===== src/rtl/rgb_fade_controller.sv =====
// rtl/rgb_fade_controller.sv - RGB duty sequencer: manual encoder follow or automatic preset fade/hold
// Optional macro RGB_FADE_AUTO_EXIT_EN: encoder movement during FADE/HOLD returns to MANUAL.
module rgb_fade_controller #(
    parameter int TICK_DIV   = 1000,
    parameter int HOLD_STEPS = 255
) (
    input  logic       clk,
    input  logic       reset,
    input  logic [7:0] enc0,
    input  logic [7:0] enc1,
    input  logic [7:0] enc2,
    input  logic       auto_req,
    output logic [7:0] level0,
    output logic [7:0] level1,
    output logic [7:0] level2,
    output logic       auto_active,
    output logic [1:0] preset_idx
);

    localparam int TW = $clog2(TICK_DIV);
    localparam int HW = $clog2(HOLD_STEPS + 1);
    localparam logic [TW-1:0] TICK_LAST = TW'(TICK_DIV - 1);
    localparam logic [HW-1:0] HOLD_LAST = HW'(HOLD_STEPS - 1);

    typedef enum logic [1:0] {
        MANUAL = 2'd0,
        FADE   = 2'd1,
        HOLD   = 2'd2
    } state_t;

    state_t        state;
    logic [TW-1:0] tick_cnt;
    logic [HW-1:0] hold_cnt;
    logic          tick;
    logic          exit_req;
    logic          at_target;
    logic [7:0]    tgt0;
    logic [7:0]    tgt1;
    logic [7:0]    tgt2;

    function automatic logic [7:0] step_toward(input logic [7:0] cur, input logic [7:0] tgt);
        if (cur < tgt)
            return cur + 8'd1;
        else if (cur > tgt)
            return cur - 8'd1;
        else
            return cur;
    endfunction

    // Presets 0..2 light one channel each; preset 3 is white.
    always_comb begin
        tgt0 = (preset_idx == 2'd0 || preset_idx == 2'd3) ? 8'hFF : 8'h00;
        tgt1 = (preset_idx == 2'd1 || preset_idx == 2'd3) ? 8'hFF : 8'h00;
        tgt2 = (preset_idx == 2'd2 || preset_idx == 2'd3) ? 8'hFF : 8'h00;
        at_target = (level0 == tgt0) && (level1 == tgt1) && (level2 == tgt2);
        tick = (tick_cnt == TICK_LAST);
    end

`ifdef RGB_FADE_AUTO_EXIT_EN
    logic [7:0] prev0;
    logic [7:0] prev1;
    logic [7:0] prev2;

    always_ff @(posedge clk or negedge reset) begin
        if (!reset) begin
            prev0 <= 8'h00;
            prev1 <= 8'h00;
            prev2 <= 8'h00;
        end else begin
            prev0 <= enc0;
            prev1 <= enc1;
            prev2 <= enc2;
        end
    end

    assign exit_req = auto_req || (enc0 != prev0) || (enc1 != prev1) || (enc2 != prev2);
`else
    assign exit_req = auto_req;
`endif

    always_ff @(posedge clk or negedge reset) begin
        if (!reset) begin
            state       <= MANUAL;
            tick_cnt    <= '0;
            hold_cnt    <= '0;
            level0      <= 8'h00;
            level1      <= 8'h00;
            level2      <= 8'h00;
            auto_active <= 1'b0;
            preset_idx  <= 2'd0;
        end else begin
            tick_cnt <= tick ? '0 : tick_cnt + 1'b1;
            case (state)
                MANUAL: begin
                    tick_cnt <= '0;
                    if (auto_req) begin
                        state       <= FADE;
                        auto_active <= 1'b1;
                        preset_idx  <= 2'd0;
                        hold_cnt    <= '0;
                    end else begin
                        level0 <= enc0;
                        level1 <= enc1;
                        level2 <= enc2;
                    end
                end
                FADE: begin
                    // Exit requests win over a coincident tick.
                    if (exit_req) begin
                        state       <= MANUAL;
                        auto_active <= 1'b0;
                    end else if (tick) begin
                        if (at_target) begin
                            state    <= HOLD;
                            hold_cnt <= '0;
                        end else begin
                            level0 <= step_toward(level0, tgt0);
                            level1 <= step_toward(level1, tgt1);
                            level2 <= step_toward(level2, tgt2);
                        end
                    end
                end
                HOLD: begin
                    if (exit_req) begin
                        state       <= MANUAL;
                        auto_active <= 1'b0;
                    end else if (tick) begin
                        if (hold_cnt == HOLD_LAST) begin
                            preset_idx <= preset_idx + 2'd1;
                            hold_cnt   <= '0;
                            state      <= FADE;
                        end else begin
                            hold_cnt <= hold_cnt + 1'b1;
                        end
                    end
                end
                default: begin
                    state       <= MANUAL;
                    auto_active <= 1'b0;
                end
            endcase
        end
    end

endmodule


===== config.mk =====
export PLATFORM = ihp-sg13g2
export DESIGN_NAME = rgb_fade_controller
export DESIGN_NICKNAME = d
export VERILOG_FILES = /design/src/rtl/rgb_fade_controller.sv
export SDC_FILE = /design/constraint.sdc
export NUM_CORES = 1
export LEC_CHECK = 0
export ABC_AREA = 1
export BUFFER_PORTS_ARGS = -buffer_cell sg13g2_buf_2
export CAP_MARGIN = 10
export CORE_ASPECT_RATIO = 1.25
export CORE_UTILIZATION = 30
export CTS_CLUSTER_SIZE = 7
export DETAILED_ROUTE_END_ITERATION = 8
export MAX_ROUTING_LAYER = Metal4
export SYNTH_ARGS = -nofsm -noshare
export SYNTH_HDL_FRONTEND = slang
export SYNTH_SLANG_ARGS = --single-unit

===== constraint.sdc =====
create_clock -name clk -period 1.6 [get_ports clk]
set_input_delay 0.08 -clock clk [delete_from_list [all_inputs] [get_ports clk]]
set_output_delay 0.08 -clock clk [all_outputs]
set_load 0.05 [all_outputs]

==> metrics.txt <==
launch point of the worst reg-to-reg path=preset_idx[1]; sequential fraction of the synthesis area=between 30% and 40%; FP Rows=40; Util after Layout=40.9%; largest net degree at the start of global routing=9; Via density=roughly 5.7; Setup Viol. Count Final=19; IO buf count=53; grt ovf=0; status=complete, but fails checks; Metal4 routed WL=between 500 and 600 um; Metal2 wire length=7.82 mm; vias in the first global route=3542; P&R area growth vs syn=31.9%; hold_buf cts=0; Metal4 usage=less than 1%; Top Usage Layer GRT=Metal2; DRC=0; H-tree levels=3; clock share of power=10.7%; Crit Path Category=reg2reg; Die W=160 um; Tap Cells=0; routing usage on Metal2=around 16%; global-route wire length before repair=~21 mm; VDD IR max=about 14 mV; Nets=660; mean routed wirelength per cell=around 21 um; switch share=a little over two fifths; DRT antenna net count=0; max_slew headroom=91.2%; Final Hold Fails=0; Int Pwr=between 4 and 5 mW; CTS tree=done; Crit Reg-Reg Endpoint=level0[6]; die height=roughly 190 um; Least-Margin Pin Slew=around 220 ps; source of the worst hold timing path=enc1[2]; max-fanout violation count=0; part of the power in combinational logic=55.2%; Detail Placement HPWL=~10 mm; Worst Hold End=level1[2]; Total Power=between 7 and 8 mW; skew final=5.28 ps; GR Util Metal3=slightly above 8%; FF-to-FF path depth=17; maximum fanout along the worst path=7; Netlist cell types=31; root buffer cell=buf_8; routed vias=between 3000 and 4000; final max-slew violation count=0; critical path launch point type=register; Hold Path Class=in2reg; Routability Congestion=slightly above 0.6; PwrDens=between 900 and 1000 nW/um^2; TritonCTS Sinks=47; routed wl Metal3=around 5.3 mm; Final period util=110%; clock slew at reported path FFs=~30 ps; DRT Pass-1 Iters=4; fmax=approximately 570 MHz; Post-Route WL=between 10 and 15 mm; Clock Latency Late Sink=approximately 180 ps; P_leak=around 730 nW; total CTS buffers=9; RSZ-0062 raised after global routing=yes; Max-Cap Viols=0; Ant. Diodes=0; Post-Place Worst Slack=-98.8 ps; core area=18800 um^2; flop2flop setup slack=-150 ps; failing checks=setup timing; sequential power share=around 34%; gr usage total=about 8%; fraction of layout cells with a size suffix above 1=between 20% and 30%; Worst setup EP type=register; net count after synthesis=about 480; #FFs+latches synth=47; Netlist Area Pre-Place=approximately 5800 um^2; CP required=1640 ps; Starting Density=between 30% and 40%; Avg Cell Area, Syn=around 13 um^2; Hold Path Depth=3; Cells after Synth=between 400 and 500; Detailed Route Iter0 Violations=273; Tmin final=around 1800 ps; Synth Warn #=1; die area=30500 um^2; sw power=2.97 mW; Ports=54; Final WS setup=-154 ps; CTS max path bufs=2; initial antenna violation count=0; CP Data Arrival Time=1800 ps
==> cell usage after synthesis <==
cell | count | area [um^2]
nand4_1 | 6 | 65.3
nor3_2 | 3 | 49.0
buf_1 | 6 | 43.5
inv_1 | 60 | 327
inv_2 | 3 | 21.8
a22oi_1 | 10 | 108
o21ai_1 | 52 | 472
nor2_1 | 51 | 370
nor2b_1 | 1 | 9.07
buf_2 | 2 | 18.1
a21oi_2 | 1 | 14.5
nor3_1 | 16 | 145
buf_8 | 3 | 70.8
nand2b_1 | 13 | 118
or2_1 | 3 | 27.2
a221oi_1 | 1 | 14.5
nor4_1 | 4 | 43.5
a21o_1 | 7 | 88.9
nand3b_1 | 1 | 12.7
nor2_2 | 3 | 32.7
nand2_2 | 16 | 174
nand2_1 | 68 | 494
a21oi_1 | 45 | 408
xor2_1 | 4 | 58.1
and4_1 | 1 | 14.5
nand3_1 | 16 | 145
and2_1 | 2 | 18.1
nor2b_2 | 4 | 50.8
inv_4 | 1 | 10.9
xnor2_1 | 7 | 102
dfrbpq_1 | 47 | 2300
==> power by group through the flow <==
stage / combinational (mW) / sequential, mW / clock (mW)
floorplan: 1.85 / 2.89 / 0
global placement: 3.28 / 2.41 / 0
detailed placement: 3.34 / 2.42 / 0
CTS: 3.49 / 2.41 / 0.782
global route: 4.31 / 2.46 / 0.826
finish: 3.92 / 2.42 / 0.764
==> metal layers <==
| layer | up-vias | share of wire, % |
|---|---|---|
| Metal1 | 1904 | - |
| Metal2 | 1624 | 57 |
| Metal3 | 93 | 39 |
| Metal4 | 0 | 3.9 |
| Metal5 | - | 0 |
==> how the worst max path moves through the flow <==
stage / from / to / cells after the start
after CTS: preset_idx[0] / level0[6] / 19
after global routing: preset_idx[1] / level0[7] / 21
after floorplan: preset_idx[1] / hold_cnt[5] / 17
final: preset_idx[1] / level0[6] / 17
after detailed placement: preset_idx[1] / level2[7] / 20
after global placement: preset_idx[1] / level2[7] / 20
==> cell usage in the layout, fill, tap and decap left out <==
cell type,n
a22oi_1,10
nand4_1,6
nor4_1,2
dfrbpq_1,31
a21oi_1,39
and4_1,1
a221oi_1,1
o21ai_1,52
a21o_1,7
nor2_2,11
nand3_1,16
xor2_1,4
a21oi_2,7
nor2b_2,4
inv_8,1
nor2b_1,1
buf_8,16
nor3_2,11
nor4_2,2
nand2_2,22
inv_1,53
xnor2_1,7
buf_4,2
nand3b_1,1
inv_2,7
inv_4,4
dfrbpq_2,16
and2_1,2
nor3_1,8
buf_1,109
nor2_1,43
buf_2,62
nand2_1,62
nand2b_1,13
or2_1,3
==> sequential cells by signal (all words and copies together) (netlist names) <==
register,count
level1,8
hold_cnt,8
preset_idx,2
level2,8
state,2
level0,8
auto_active,1
tick_cnt,10
==> stage by stage <==
step	cell area, um^2	hold WS [ps]	instances	TNS, ps
6_report	7690	112	636	-1250
5_1_grt	7690	106	636	-4680
4_1_cts	7260	103	611	-281
3_5_place_dp	6800	263	578	-403
3_3_place_gp	6800	257	578	-31.3
2_1_floorplan	5860	177	457	-631
==> area by class of cell <==
type / count / area [um^2]
fillers: 1239 / 11100
multi-input cells: 335 / 3200
flip-flops and latches: 47 / 2330
repair buffers: 176 / 1520
inverters: 64 / 396
clock buffers: 13 / 241
clock inverters: 1 / 5.44
==> worst max-delay path: stages (launching register included) <==
cell and delay (ps):
dfrbpq_2 190, xnor2_1 120, buf_8 120, nor2b_2 30
nor2b_2 50, nand3_1 110, nand2_1 70, nand2_2 50
nand2_2 60, buf_1 80, buf_1 100, o21ai_1 100
nand2_2 70, nand3_1 150, nand2_1 80, xnor2_1 90
nor2_1 40, o21ai_1 90
==> cell families (layout without fill, tap and decap cells) <==
family | after synthesis | in the layout | share of synthesized area [%]
compound gates | 116 | 116 | 19.0
simple gates | 208 | 208 | 30.3
xor+xnor | 11 | 11 | 2.74
flops | 47 | 47 | 39.5
buf+inv | 75 | 254 | 8.44
==> timing repair <==
item,4_1_cts,5_1_grt
cloned,0,0
setup buffers,20,28
pin swaps,6,20
gates resized for setup,12,54
setup endpoints to repair,13,35
Note: power is estimated with default switching activity, not from simulation.
